==> config.mk <==
export PLATFORM = asap7
export DESIGN_NAME = muldiv_unit_flat
export DESIGN_NICKNAME = d
export VERILOG_FILES = /design/src/rtl/cpu_pkg.sv /design/src/rtl/muldiv_unit_if.sv /design/src/rtl/muldiv_step.sv /design/src/rtl/muldiv_unit.sv /design/src/flat_wrapper.sv
export SDC_FILE = /design/constraint.sdc
export NUM_CORES = 1
export LEC_CHECK = 0
export ABC_AREA = 1
export BUFFER_PORTS_ARGS = -buffer_cell BUFx2_ASAP7_75t_R
export CAP_MARGIN = 10
export CORE_UTILIZATION = 57
export CORNER = WC
export CTS_CLUSTER_SIZE = 16
export DETAILED_ROUTE_END_ITERATION = 7
export HOLD_SLACK_MARGIN = 5.0
export PLACE_DENSITY = 0.9
export SLEW_MARGIN = 30
export SYNTH_ARGS = -nofsm -noshare
export SYNTH_HDL_FRONTEND = slang
export SYNTH_HIERARCHICAL = 1
export SYNTH_MINIMUM_KEEP_SIZE = 0
export SYNTH_SLANG_ARGS = --single-unit
==> constraint.sdc <==
# times in ps, capacitances in fF
create_clock -name clk -period 710 [get_ports clk]
set_input_delay 106.5 -clock clk [delete_from_list [all_inputs] [get_ports clk]]
set_output_delay 106.5 -clock clk [all_outputs]
set_load 1 [all_outputs]
==> src/rtl/cpu_pkg.sv <==
// Shared types and constants for the execute-stage multiply/divide unit.
package cpu_pkg;

    localparam int unsigned XLEN          = 32;
    localparam int unsigned PROD_W        = 2 * XLEN;
    localparam int unsigned ACC_W         = PROD_W + 1;
    localparam int unsigned MULDIV_CYCLES = 32;
    localparam int unsigned CNT_W         = $clog2(MULDIV_CYCLES);

    typedef enum logic [2:0] {
        OP_MULT  = 3'd0,
        OP_MULTU = 3'd1,
        OP_DIV   = 3'd2,
        OP_DIVU  = 3'd3,
        OP_MTHI  = 3'd4,
        OP_MTLO  = 3'd5,
        OP_RSV6  = 3'd6,
        OP_RSV7  = 3'd7
    } muldiv_op_t;

    localparam logic [1:0] ST_IDLE = 2'd0;
    localparam logic [1:0] ST_RUN  = 2'd1;
    localparam logic [1:0] ST_FIX  = 2'd2;

    // Two's-complement negate when en is set.
    function automatic logic [XLEN-1:0] neg_if(input logic [XLEN-1:0] v, input logic en);
        return en ? XLEN'(-v) : v;
    endfunction

endpackage

==> src/rtl/muldiv_unit_if.sv <==
// Request/result bundle between the execute stage and the multiply/divide unit.
interface muldiv_unit_if;
    import cpu_pkg::*;

    logic              start;
    muldiv_op_t        op;
    logic [XLEN-1:0]   a;
    logic [XLEN-1:0]   b;
    logic              busy;
    logic              done;
    logic [XLEN-1:0]   hi;
    logic [XLEN-1:0]   lo;

    modport master (output start, op, a, b, input busy, done, hi, lo);
    modport slave  (input start, op, a, b, output busy, done, hi, lo);
endinterface

==> src/rtl/muldiv_step.sv <==
// One iteration of shift-add multiply or restoring shift-subtract divide.
module muldiv_step
    import cpu_pkg::*;
(
    input  logic [ACC_W-1:0] acc,
    input  logic [XLEN-1:0]  operand,
    input  logic             is_div,
    output logic [ACC_W-1:0] acc_next
);

    logic [XLEN:0]    upper_add;
    logic [ACC_W-1:0] shl;
    logic [XLEN:0]    diff;

    // Mult: acc = {partial_hi[32:0], multiplier[31:0]}; Div: acc = {remainder[32:0], quotient[31:0]}.
    always_comb begin
        acc_next  = '0;
        upper_add = acc[ACC_W-1:XLEN] + (acc[0] ? {1'b0, operand} : (XLEN+1)'(0));
        shl       = {acc[ACC_W-2:0], 1'b0};
        diff      = shl[ACC_W-1:XLEN] - {1'b0, operand};
        if (is_div) begin
            if (shl[ACC_W-1:XLEN] >= {1'b0, operand}) begin
                acc_next = {diff, shl[XLEN-1:1], 1'b1};
            end else begin
                acc_next = shl;
            end
        end else begin
            acc_next = {1'b0, upper_add, acc[XLEN-1:1]};
        end
    end

endmodule

==> src/rtl/muldiv_unit.sv <==
// Iterative MULT/MULTU/DIV/DIVU unit owning HI/LO; also services MTHI/MTLO.
module muldiv_unit
    import cpu_pkg::*;
(
    input  logic clk,
    input  logic reset,
    muldiv_unit_if.slave bus
);

    logic [1:0]       state;
    logic [1:0]       state_nxt;
    logic             busy_q;
    logic             busy_nxt;
    logic             done_q;
    logic             done_nxt;
    logic [CNT_W-1:0] count;
    logic [ACC_W-1:0] acc;
    logic [ACC_W-1:0] acc_next;
    logic [XLEN-1:0]  operand;
    logic             is_div;
    logic             neg_q;
    logic             neg_r;
    logic [XLEN-1:0]  hi_q;
    logic [XLEN-1:0]  lo_q;

    logic             accept_c;
    logic             arith_c;
    logic             signed_c;
    logic             div_c;
    logic             a_neg_c;
    logic             b_neg_c;
    logic [XLEN-1:0]  a_mag_c;
    logic [XLEN-1:0]  b_mag_c;
    logic [PROD_W-1:0] prod_fix_c;
    logic [XLEN-1:0]  q_fix_c;
    logic [XLEN-1:0]  r_fix_c;

    always_comb begin
        accept_c = bus.start && (state == ST_IDLE);
        arith_c  = (bus.op == OP_MULT) || (bus.op == OP_MULTU) ||
                   (bus.op == OP_DIV)  || (bus.op == OP_DIVU);
        signed_c = (bus.op == OP_MULT) || (bus.op == OP_DIV);
        div_c    = (bus.op == OP_DIV)  || (bus.op == OP_DIVU);
        a_neg_c  = signed_c && bus.a[XLEN-1];
        b_neg_c  = signed_c && bus.b[XLEN-1];
        a_mag_c  = neg_if(bus.a, a_neg_c);
        b_mag_c  = neg_if(bus.b, b_neg_c);
    end

    // Sign fixup applied on the FIX edge.
    always_comb begin
        prod_fix_c = neg_q ? PROD_W'(-acc[PROD_W-1:0]) : acc[PROD_W-1:0];
        q_fix_c    = neg_if(acc[XLEN-1:0], neg_q);
        r_fix_c    = neg_if(acc[PROD_W-1:XLEN], neg_r);
    end

    muldiv_step u_step (
        .acc      (acc),
        .operand  (operand),
        .is_div   (is_div),
        .acc_next (acc_next)
    );

    always_ff @(posedge clk) begin
        if (reset) begin
            state  <= ST_IDLE;
            busy_q <= 1'b0;
            done_q <= 1'b0;
        end else begin
            state  <= state_nxt;
            busy_q <= busy_nxt;
            done_q <= done_nxt;
        end
    end

    always_comb begin
        state_nxt = state;
        busy_nxt  = busy_q;
        done_nxt  = 1'b0;
        case (state)
            ST_IDLE: begin
                busy_nxt = 1'b0;
                if (accept_c && arith_c) begin
                    state_nxt = ST_RUN;
                    busy_nxt  = 1'b1;
                end
            end
            ST_RUN: begin
                if (count == CNT_W'(MULDIV_CYCLES - 1)) begin
                    state_nxt = ST_FIX;
                end
            end
            ST_FIX: begin
                state_nxt = ST_IDLE;
                busy_nxt  = 1'b0;
                done_nxt  = 1'b1;
            end
            default: begin
                state_nxt = ST_IDLE;
                busy_nxt  = 1'b0;
            end
        endcase
    end

    // Datapath: operand latch, iteration, HI/LO writes.
    always_ff @(posedge clk) begin
        if (reset) begin
            count   <= '0;
            acc     <= '0;
            operand <= '0;
            is_div  <= 1'b0;
            neg_q   <= 1'b0;
            neg_r   <= 1'b0;
            hi_q    <= '0;
            lo_q    <= '0;
        end else begin
            case (state)
                ST_IDLE: begin
                    if (accept_c && arith_c) begin
                        count   <= '0;
                        is_div  <= div_c;
                        operand <= div_c ? b_mag_c : a_mag_c;
                        acc     <= {(XLEN+1)'(0), div_c ? a_mag_c : b_mag_c};
                        // A zero divisor keeps the all-ones quotient unsigned.
                        neg_q   <= (a_neg_c ^ b_neg_c) && !(div_c && (bus.b == '0));
                        neg_r   <= a_neg_c;
                    end else if (accept_c && (bus.op == OP_MTHI)) begin
                        hi_q <= bus.a;
                    end else if (accept_c && (bus.op == OP_MTLO)) begin
                        lo_q <= bus.a;
                    end
                end
                ST_RUN: begin
                    acc   <= acc_next;
                    count <= count + CNT_W'(1);
                end
                ST_FIX: begin
                    if (is_div) begin
                        hi_q <= r_fix_c;
                        lo_q <= q_fix_c;
                    end else begin
                        {hi_q, lo_q} <= prod_fix_c;
                    end
                end
                default: begin
                    count <= '0;
                end
            endcase
        end
    end

    assign bus.busy = busy_q;
    assign bus.done = done_q;
    assign bus.hi   = hi_q;
    assign bus.lo   = lo_q;

endmodule

==> src/flat_wrapper.sv <==
// flat-port wrapper written by rule: the top's interface ports become plain ports
module muldiv_unit_flat import cpu_pkg::*;
  (clk, reset, bus_start, bus_op, bus_a, bus_b, bus_busy, bus_done, bus_hi, bus_lo);
  muldiv_unit_if bus_i ();
  input  logic clk;
  input  logic reset;
  input wire logic [$bits(bus_i.start)-1:0] bus_start;
  input wire logic [$bits(bus_i.op)-1:0] bus_op;
  input wire logic [$bits(bus_i.a)-1:0] bus_a;
  input wire logic [$bits(bus_i.b)-1:0] bus_b;
  output wire logic [$bits(bus_i.busy)-1:0] bus_busy;
  output wire logic [$bits(bus_i.done)-1:0] bus_done;
  output wire logic [$bits(bus_i.hi)-1:0] bus_hi;
  output wire logic [$bits(bus_i.lo)-1:0] bus_lo;
  assign bus_i.start = bus_start;
  assign bus_i.op = bus_op;
  assign bus_i.a = bus_a;
  assign bus_i.b = bus_b;
  assign bus_busy = bus_i.busy;
  assign bus_done = bus_i.done;
  assign bus_hi = bus_i.hi;
  assign bus_lo = bus_i.lo;
  muldiv_unit u_core (.clk(clk), .reset(reset), .bus(bus_i));
endmodule
Yosys cells after proc, flatten, opt, wreduce, memory -nomap -nowiden

Index checks and enable logic that the tools add are counted.
W data, S select, Z words.

Add/subtract/negate cells: 8
Equality and inequality tests: 14
Bitwise logic cells: 2
Multiplexer cells: 29
Reduce and logical (&&, ||, !) cells: 25
$lt $le $gt $ge: 1

Operators by type and width:

| kind                  | number |
|---|---|
| $mux W32              | 14 |
| $mux W65              | 3 |
| $pmux W65 S2          | 1 |
| $neg A32 Y32          | 4 |
| $pmux W32 S2          | 2 |
| $mux W64              | 1 |
| $neg A64 Y64          | 1 |
| $add A33 B33 Y33      | 1 |
| $ge A33 B32 Y1        | 1 |
| $sub A33 B32 Y33      | 1 |
| $logic_not A32 Y1     | 1 |
| $pmux W5 S3           | 1 |
| $ne A2 B2 Y1 const B  | 5 |
| $logic_and A1 B1 Y1   | 8 |
| $reduce_and A2 Y1     | 4 |
| $eq A3 B2 Y1 const B  | 2 |
| $eq A3 B3 Y1 const B  | 2 |
| $add A5 B1 Y5 const B | 1 |
| $eq A5 B5 Y1 const B  | 1 |
| $logic_or A1 B1 Y1    | 5 |
| $mux W5               | 1 |
| $mux W2               | 2 |
| $pmux W2 S2           | 1 |
| $reduce_and A4 Y1     | 1 |
| 13 further kinds      | 15 |

Input bits: 70
Output and inout bits: 66
Flip-flop bits (word level): 173

Logic depth before layout (Yosys ltp)

Gate-level depths: netlist of run 1.

Depth in word-level cells: 7
Depth in mapped cells: 19

Cells and area by module

Netlist of run 1, hierarchy kept.

By module, submodules not included:

| module      | cells each | area an instance (um2) | times used |
|---|---|---|---|
| muldiv_unit | 1,948      | 212.999                | 1 |
| muldiv_step | 1,319      | 130.404                | 1 |

Worst setup path before layout of run 1

OpenSTA, ideal clock, no wires.

Kind: flip-flop to flip-flop
From: register u_core.acc[32]
To: register u_core.acc[49]
Path slack: -4.1 ps
Setup time: 27.6 ps
Stages on the path, launching flop included: 17
Arrival: 686.6 ps
Buffers on the path: 2
Required time: 682.4 ps
Cells stage by stage: DFFHQNx1 > INVx1 > INVx1 > FAx1 > INVx1 > NOR2x1 > OAI21x1 > OAI21x1 > AOI21x1 > OAI21x1 > NOR2x2 > BUFx6f > AOI21x1 > OAI21x1 > NAND2x2 > AO32x1 > BUFx2

Longest elaborated chain between the ends: 4

Ends and longest elaborated chain:

| element                                            | line                                 | source |
|---|---|---|
| from (decl)                                        | muldiv_unit.sv:17                    | `logic [ACC_W-1:0] acc;` |
| from (signal assigned)                             | muldiv_unit.sv:123                   | `acc <= {(XLEN+1)'(0), div_c ? a_mag_c : b_mag_c};` |
| from (signal assigned)                             | muldiv_unit.sv:134                   | `acc <= acc_next;` |
| $sub A33 B32 Y33 or $ge A33 B32 Y1 (tied branches) | muldiv_step.sv:20, muldiv_step.sv:22 |  |
| $mux W65                                           | muldiv_step.sv:22                    | `if (shl[ACC_W-1:XLEN] >= {1'b0, operand}) begin` |
| $mux W65 (*)                                       | muldiv_step.sv:21                    | `if (is_div) begin` |
| named net u_core.acc_next[49]                      | muldiv_unit.sv:18                    | `logic [ACC_W-1:0] acc_next;` |
| $pmux W65 S2 (*)                                   | muldiv_unit.sv:117                   | `case (state)` |

Mark *: on every way through the listed nets, which the timed path passes. The rest lies on a longest branch.
A chain may end at the register's enable or synchronous reset.

Worst setup path after layout of run 1

Ends and elaborated chain as after synthesis.

==> results of run 1 <==
## worst max path at each step
stage                           endpoint  slack, ps  depth (start not counted)
after floorplan           u_core/acc[49]         29                         16
after global placement    u_core/acc[49]         49                         15
after detailed placement  u_core/acc[49]         38                         15
after CTS                 u_core/acc[49]         33                         15
after global routing      u_core/acc[49]        0.6                         15
final                     u_core/acc[49]         21                         15
## report_power, final
group	internal [mW]	switching (mW)	leakage [nW]
Combinational	0.131	0.222	4190
Clock	0.167	0.106	162
Sequential	0.244	0.0116	451
Total	0.542	0.340	4800
## routing by layer
metal  up-vias  GRT usage (%)  part of all wire, %
M1       10570              -                    -
M2       14870          33.16                   30
M3        2692          31.82                   49
M4         280          6.352                   17
M5           6          4.322                  4.0
M6           2              0                0.054
M7           -         0.1111                0.075
## state kept, by name, indices dropped and copies added (netlist names)
signal           count
u_core/is_div        1
u_core/neg_q         1
u_core/bus.lo       32
u_core/bus.busy      1
u_core/bus.hi       32
u_core/state         2
u_core/neg_r         1
u_core/acc          65
u_core/count         5
u_core/bus.done      1
u_core/operand      32
## layout by cell type (no fill, tap or decap), types with 31 or more instances in the layout
master    instances
AND2x2          148
AND3x1           68
AO21x1          225
AO32x1           37
AOI21x1         325
BUFx2           217
DFFHQNx1        172
INVx1           485
NAND2x1         403
NAND2x2          32
NAND3x1          55
NOR2x1          380
OA21x2           86
OAI21x1         304
OR3x1            41
XNOR2x2          31
XOR2x2          102
## cell type report
cell class	instances	area, µm²
Clock buffer	26	6.940
Clock inverter	6	1.341
Fill cell	2786	237.9
Inverter	509	22.74
Multi-Input combinational cell	2374	251.1
Sequential cell	173	50.46
Tap cell	180	5.249
Timing Repair Buffer	246	19.96
## cells by family after synthesis
logic type,synth area share [%]
flops,14.69
fa+ha+maj,0.1571
simple gates,33.14
compound gates,33.06
buf+inv,12.18
xor+xnor,6.772
==> results.yml, run 1 <==
status:
  outcome: "finished, final reports clean"
floorplanning:
  rows: 90
  start_util_pct: 57.64
  die_x_um: 26.55
  io_pins: 136
  core_um2: 595.7
  dieArea_um2: 704.6
  die_h_um: 26.55
setup_path:
  r2r-end: "u_core/acc[49]"
  worstSetupStartpointType: "flop"
  cpMostUsedCell: "OAI21x1"
  crit_path_max_fanout: 8
  path_class: "reg -> reg"
  cp_slowest_cell: "DFFHQNx1"
  critPathBufInv: 4
  arrival_ps: 780
  cp.required_ps: 801
  cp-startpoint: "u_core/acc[32]"
  crit_chain: "INVx2 > INVx1 > FAx1 > INVx1 > NOR2x1 > OAI21x1 > OAI21x1 > AOI21x1 > OAI21x1 > NOR2x2 > BUFx3 > AOI21x1 > OAI21x1 > NAND2x2 > AO32x1"
  r2r_start: "u_core/acc[32]"
  critPathMaxStageDelay_ps: 105
  endpoint_kind: "flop"
  crit_family: "compound AO/OA/AOI/OAI gates"
  r2r_cells: 15
  rrSetupSlack_ps: 21
cells_and_area:
  post-route-util_pct: 60.06
  diodes: 0
  layout.cells.non_filler: 3514
  fin_area_um2: 357.8
  syn_to_final_growth_pct: 4.199
  drive_gt1_share_pct: 22.20
  nNetsFinal: 3393
clocking:
  numCtsBuffers: 17
  cts_resized: 0
  cts_setup_buffers: 0
  clk_pin_slew_ps: 20
  cts_hold_buf: 0
  ctsHtreeMaxLevel: 4
  clk_latency_ps: 119
  clk_path_buf_depth: 2
  cts_num_sinks: 173
  root_buffer: "BUFx8"
  tritoncts: "built"
timing:
  rsz0062_at_grt: "false"
  finalSetupViolations: 0
  setup_slack_ps: 21.46
  clock.fmax_mhz: 1452
  maxSlewViolCount: 0
  period_minus_slack_ps: 688.5
  fin_tns_setup_ps: 0
  period_share_pct: 96.98
  hold_viol: 0
  hold_ws_ps: 52.16
  slew_headroom_pct: 28.88
  clock_skew_ps: 11.50
  worstMarginPinSlew_ps: 227.6
yosys:
  synth_top_area_share_pct: 14.69
  syn_inst: 3267
  yosys_warnings: 34
  synth-seq-cells: 173
  synth_common_cells: "INVx1 (495), NAND2x1 (403), NOR2x1 (380), AOI21x1 (325), OAI21x1 (304)"
  syn_area_per_cell_um2: 0.1051
  yosys-top-cells-area: "DFFHQNx1 (15%), AOI21x1 (11%), OAI21x1 (10%)"
  synth_ff_type: "DFFHQNx1"
  synth.distinct_cells: 45
  synth_top_area_cell: "DFFHQNx1"
  synth_most_common_cell: "INVx1"
  yosysSeqAreaShare_pct: 14.69
  synth.cell_area_um2: 343.4
  synth.net_count: 3339
  async_flop_share_pct: 0
drt:
  first_pass_iters: 4
  wl_per_cell_um: 2.643
  drt_iter0_markers: 517
  viasPerCell: 8.087
  wl_m2_um: 2778
  dr_wl_m4_um: 1576
  m3_length_um: 4544
  postRouteAntennaNets: 0
  drc: 0
  vias: 28420
  postRouteWirelength_um: 9287
job:
  cap_violations: 0
placement:
  place.gp.congestion: 0.6455
  dp_cells: 3474
  post-place-ws_ps: 37.62
  port_buffers: 135
  post-dp-hpwl_um: 7595
  placed_cell_area_um2: 347.6
global_route:
  grt-ovfl-total: 0
  gr-usage-all-layers_pct: 15.56
  grt_max_degree: 89
  grt_pass1_wl_um: 13750
  grt_pass1_vias: 25050
worst_hold_path:
  min_from: "reset"
  hold_path_class: "in -> reg"
  hold_end: "u_core/operand[10]"
  hold_depth: 2
power_and_ir_drop:
  power_density_nw_per_um2: 2478
  power_mw: 0.8867
  leakagePower_nw: 4798
  max-vdd-ir-drop_uv: 2313
Note: power is estimated with default switching activity, not from simulation.
==> inputs of run 2 (changes only) <==
--- a/config.mk
+++ b/config.mk
@@ -5,7 +5,6 @@
 export SDC_FILE = /design/constraint.sdc
 export NUM_CORES = 1
 export LEC_CHECK = 0
-export ABC_AREA = 1
 export BUFFER_PORTS_ARGS = -buffer_cell BUFx2_ASAP7_75t_R
 export CAP_MARGIN = 10
 export CORE_UTILIZATION = 57
==> run 2 against run 1 <==
The flow now finishes with violations (setup timing). Final cell count decreased by 17%. Clock power about the same. Synthesized area decreased by 12%. First-iteration DRC count increased by 73%. Total power increased by 1.5%. Register-to-register slack got worse by 30 ps. Sequential share of layout area increased by 1.6 points. Non-clock buffer count increased by 89.
==> results.yml, run 2 <==
timing:
  clock.fmax_mhz: 1393
  worstMarginPinSlew_ps: 230.9
  rsz0062_at_grt: "true"
  slew_headroom_pct: 27.84
  hold_ws_ps: 42.50
  clock_skew_ps: 15.90
  period_share_pct: 101.1
  period_minus_slack_ps: 718.1
  hold_viol: 0
  maxSlewViolCount: 0
  setup_slack_ps: -8.121
  finalSetupViolations: 12
drt:
  drt_iter0_markers: 895
  drc: 0
  viasPerCell: 9.481
  first_pass_iters: 5
  vias: 27560
  postRouteWirelength_um: 9129
  wl_per_cell_um: 3.140
  postRouteAntennaNets: 0
clocking:
  cts_num_sinks: 173
  clk_latency_ps: 123
  clk_pin_slew_ps: 23
  cts_hold_buf: 0
  clk_path_buf_depth: 2
  numCtsBuffers: 17
  tritoncts: "built"
  ctsHtreeMaxLevel: 4
  root_buffer: "BUFx8"
power_and_ir_drop:
  max-vdd-ir-drop_uv: 2272
  power_mw: 0.8999
  power_density_nw_per_um2: 2800
  leakagePower_nw: 4661
cells_and_area:
  top_register: "u_core/acc"
  largest_reg_flops: 65
  layout.cells.most_common: "BUFx2"
  layout_common_cells: "BUFx2 (291), AO21x1 (259), AND2x2 (243)"
  drive_gt1_share_pct: 46.26
  diodes: 0
  layout.cells.non_filler: 2907
  nNetsFinal: 2799
  syn_to_final_growth_pct: 6.765
yosys:
  synth_top_area_share_pct: 16.76
  synth-seq-cells: 173
  synth_common_cells: "AO21x1 (259), INVx1 (251), AND2x2 (245), BUFx2 (227), XNOR2x2 (188)"
  async_flop_share_pct: 0
  syn_area_per_cell_um2: 0.1140
  synth.distinct_cells: 49
  synth_ff_type: "DFFHQNx1"
  synth_most_common_cell: "AO21x1"
  yosysSeqAreaShare_pct: 16.76
  synth.cell_area_um2: 301.1
  synth_top_area_cell: "DFFHQNx1"
  yosys_warnings: 34
  syn_inst: 2641
  synth.net_count: 2713
  yosys-top-cells-area: "DFFHQNx1 (17%), XNOR2x2 (10%), AO21x1 (7.5%)"
floorplanning:
  start_util_pct: 57.84
  io_pins: 136
  die_x_um: 24.98
  rows: 84
  core_um2: 520.5
  die_h_um: 24.98
  dieArea_um2: 624.1
job:
  cap_violations: 0
placement:
  place.gp.congestion: 0.6832
  post-place-ws_ps: -3.158
  port_buffers: 135
  dp_cells: 2864
  post-dp-hpwl_um: 6971
global_route:
  grt-ovfl-total: 0
  gr-usage-all-layers_pct: 17.10
  grt_pass1_wl_um: 13350
  grt_max_degree: 66
  grt_pass1_vias: 24060
status:
  violations: "setup timing"
  outcome: "finished, violations left"
setup_path:
  crit_path_max_fanout: 12
  critPathBufInv: 4
  worstSetupStartpointType: "flop"
  endpoint_kind: "flop"
  critPathMaxStageDelay_ps: 89
  crit_chain: "INVx2 > INVx2 > AND2x4 > FAx1 > MAJx2 > OA21x2 > AOI211x1 > AO211x2 > NAND2x2 > AOI211x1 > BUFx6f > BUFx6f > NOR2x2 > XNOR2x2 > OA21x2 > AO32x1"
  crit_family: "compound AO/OA/AOI/OAI gates"
  cp_slowest_cell: "DFFHQNx1"
  arrival_ps: 822
  cp.required_ps: 814
  path_class: "reg -> reg"
worst_hold_path:
  hold_path_class: "in -> reg"
-- run 2: stage by stage --
| stage | area (µm²) | setup TNS (ps) | util, % |
|---|---|---|---|
| after floorplan | 303.9 | -1668 | - |
| after global placement | 310.4 | 0 | 59.62 |
| after CTS | 320.0 | 0 | 61.47 |
| final | 321.4 | -42.72 | 61.76 |
| after global routing | 321.4 | -481.7 | 61.76 |
| after detailed placement | 311.3 | -3.230 | 59.81 |
-- run 2: cell type report --
class	instances	area [µm²]
Multi-Input combinational cell	1945	219.6
Fill cell	2235	199.1
Sequential cell	173	50.46
Timing Repair Buffer	335	26.71
Inverter	255	11.55
Clock buffer	24	6.896
Tap cell	168	4.899
Clock inverter	7	1.356
-- run 2: timing repair --
item                       CTS  global route
setup endpoints to repair   18            32
setup buffers                4             4
gates resized for setup      3            14
pin swaps                    3            10
-- run 2: worst reg2reg max path: stages, from the launching register on --
cell and delay, ps:
DFFHQNx1 89, INVx2 23, INVx2 15, AND2x4 30
FAx1 44, MAJx2 51, OA21x2 36, AOI211x1 43
AO211x2 51, NAND2x2 28, AOI211x1 37, BUFx6f 45
BUFx6f 51, NOR2x2 18, XNOR2x2 53, OA21x2 36
AO32x1 49
-- run 2: cells by family after synthesis --
family / synth area share [%]
buf+inv: 10.69
flops: 16.76
compound gates: 31.75
xor+xnor: 12.88
fa+ha+maj: 1.879
simple gates: 26.04
-- run 2: final timing paths --
path / cells after the start / endpoint / from / slack (ps)
worst max-delay path: 16 / u_core/acc[37] / u_core/acc[31] / -8
worst min-delay path: 2 / u_core/operand[22] / reset / 43
worst max register to register: 16 / u_core/acc[37] / u_core/acc[31] / -8
worst min register to register: 1 / u_core/bus.lo[17] / u_core/bus.lo[17] / 87
-- run 2: per-layer routing --
metal	GRT usage [%]	up-vias	share of wire, %	wire, µm
M1	-	9499	-	-
M2	35.96	14090	28	2548
M3	33.71	3429	47	4245
M4	8.649	499	20	1857
M5	5.300	40	4.8	440
M6	0.01014	0	0.41	37
M7	0.01804	-	0	0
-- run 2: report_power, final --
group | switching, mW | internal (mW) | total, mW
registers | 0.0146 | 0.244 | 0.259
logic | 0.185 | 0.176 | 0.365
clock network | 0.107 | 0.168 | 0.275
total | 0.307 | 0.589 | 0.900
==> inputs of run 3 (changes only) <==
--- a/config.mk
+++ b/config.mk
@@ -5,7 +5,7 @@
 export SDC_FILE = /design/constraint.sdc
 export NUM_CORES = 1
 export LEC_CHECK = 0
-export BUFFER_PORTS_ARGS = -buffer_cell BUFx2_ASAP7_75t_R
+export BUFFER_PORTS_ARGS = -buffer_cell BUFx4_ASAP7_75t_R
 export CAP_MARGIN = 10
 export CORE_UTILIZATION = 57
 export CORNER = WC
==> run 3 against run 2 <==
The run still ends with setup timing unresolved. Register-to-register slack got worse by 4 ps. Critical path depth unchanged. Sequential share of layout area decreased by 0.21 points. Largest cell class unchanged. Highest routed layer is now M7.
==> results.yml, run 3 (synthesis gave the netlist of run 2 again) <==
drt:
  drt_iter0_markers: 808
  postRouteAntennaNets: 0
  first_pass_iters: 4
  m3_length_um: 4149
  vias: 27190
  wl_m2_um: 2517
  drc: 0
  dr_wl_m4_um: 1849
  wl_per_cell_um: 3.087
  viasPerCell: 9.344
  postRouteWirelength_um: 8983
cells_and_area:
  nNetsFinal: 2801
  post-route-util_pct: 62.58
  largest_reg_flops: 65
  layout.cells.most_common: "AO21x1"
  diodes: 0
  syn_to_final_growth_pct: 8.194
  drive_gt1_share_pct: 46.24
  top_register: "u_core/acc"
  layout_common_cells: "AO21x1 (259), AND2x2 (243), INVx1 (238)"
  fillers: 2277
setup_path:
  crit_path_max_fanout: 7
  worstSetupStartpointType: "flop"
  crit_family: "compound AO/OA/AOI/OAI gates"
  r2r-end: "u_core/acc[53]"
  r2r_cells: 16
  critPathBufInv: 4
  critPathMaxStageDelay_ps: 87
  rrSetupSlack_ps: -12
  cp_slowest_cell: "DFFHQNx1"
  cp.required_ps: 815
  path_class: "reg -> reg"
  arrival_ps: 827
  crit_chain: "INVx2 > INVx2 > AND2x4 > FAx1 > MAJx2 > OA21x2 > AOI211x1 > AO211x2 > NAND2x2 > AOI211x1 > BUFx6f > BUFx12f > OR3x1 > AO21x1 > OA211x2 > AO32x1"
  path_depth: 16
  r2r_start: "u_core/acc[31]"
  endpoint_kind: "flop"
worst_hold_path:
  hold_path_class: "in -> reg"
  min_from: "reset"
  hold_end: "u_core/count[2]"
  hold_depth: 2
global_route:
  grt_pass1_vias: 23740
  grt_max_degree: 95
  grt-ovfl-total: 0
  grt_pass1_wl_um: 13120
  gr-usage-all-layers_pct: 16.77
placement:
  place.gp.congestion: 0.6793
  port_buffers: 135
  post-place-ws_ps: -3.519
  post-dp-hpwl_um: 6901
floorplanning:
  core_um2: 520.5
  die_h_um: 24.98
  rows: 84
  start_util_pct: 57.84
  io_pins: 136
  die_x_um: 24.98
  dieArea_um2: 624.1
clocking:
  tritoncts: "built"
  ctsHtreeMaxLevel: 4
  clk_pin_slew_ps: 20
  numCtsBuffers: 17
  clk_latency_ps: 120
  clk_path_buf_depth: 2
  cts_num_sinks: 173
  root_buffer: "BUFx8"
  cts_hold_buf: 0
power_and_ir_drop:
  pwr-share-seq_pct: 28.6
  pwr-share-comb_pct: 41.5
  swShare_pct: 33.64
  p_int_mw: 0.5972
  leakagePower_nw: 4840
  power_density_nw_per_um2: 2785
  power.switching_mw: 0.3051
  p_clk_share_pct: 29.8
  max-vdd-ir-drop_uv: 2121
timing:
  maxSlewViolCount: 0
  slew_headroom_pct: 28.64
  hold_ws_ps: 54.82
  worstMarginPinSlew_ps: 228.3
  period_minus_slack_ps: 722.1
  period_share_pct: 101.7
  rsz0062_at_grt: "true"
  clock_skew_ps: 12.79
  hold_viol: 0
  finalSetupViolations: 12
  clock.fmax_mhz: 1385
  setup_slack_ps: -12.07
status:
  outcome: "finished, violations left"
  violations: "setup timing"
job:
  cap_violations: 0
-- run 3: cell count changes in the layout (fill, tap and decap cells not counted), sizes merged --
| cell | previous run | this run |
|---|---|---|
| BUF | 359 | 362 |
| CKINVDC | 3 | 2 |
| INV | 259 | 260 |
-- run 3: cell type report --
type | instances | area (µm²) | share of cell area (%)
multi-input combinational | 1945 | 219.6 | 67.41
sequential | 173 | 50.46 | 15.49
timing repair buffer | 337 | 31.24 | 9.592
inverter | 255 | 11.52 | 3.536
clock buffer | 25 | 6.882 | 2.113
tap | 168 | 4.899 | 1.504
clock inverter | 7 | 1.166 | 0.3581
-- run 3: power by group through the flow --
stage               Sequential, mW  Combinational, mW  Clock [mW]
finish                       0.260              0.377       0.271
global route                 0.260              0.384       0.277
CTS                          0.259              0.356       0.269
detailed placement           0.266              0.355           0
global placement             0.265              0.349           0
floorplan                    0.261              0.304           0
-- run 3: how the worst max path moves through the flow --
stage,start,to
floorplan,u_core/acc[0],u_core/acc[53]
global placement,u_core/acc[31],u_core/acc[41]
detailed placement,u_core/acc[31],u_core/acc[41]
CTS,u_core/operand[0],u_core/acc[63]
global route,u_core/acc[31],u_core/acc[53]
finish,u_core/acc[31],u_core/acc[53]
-- run 3: metrics by stage --
step / power, mW / instance area, µm² / TNS, ps / std cells
after detailed placement: 0.6202 / 314.8 / -11.36 / 2860
after floorplan: 0.5646 / 303.9 / -1668 / 2641
final: 0.9071 / 325.7 / -70.29 / 2910
after global routing: 0.9208 / 325.7 / -461.5 / 2910
after global placement: 0.6143 / 314.4 / 0 / 2856
after CTS: 0.8846 / 323.0 / -4.320 / 2892
-- run 3: per-layer routing --
layer  up-vias  global-route usage (%)  share of wire, %
M1        9504                       -                 -
M2       14030                   35.39                28
M3        3177                   32.30                46
M4         444                   9.006                21
M5          38                   5.110               4.7
M6           2                  0.4565              0.41
M7           -                  0.1804              0.11
-- run 3: worst reg2reg max path: cells and delay by family, from the launching register on --
family / cells / stage delay (ps)
AOI/OAI and AO/OA: 7 / 298
adders and majority gates: 2 / 108
buffers and inverters: 4 / 119
and+or+nand+nor: 3 / 101
DFF: 1 / 87
-- run 3: repair_timing --
item,CTS,global route
resized for setup,4,23
setup endpoints to repair,14,30
gates cloned,0,1
hold endpoints to repair,0,0
setup buffers,0,13
pin swaps,2,14
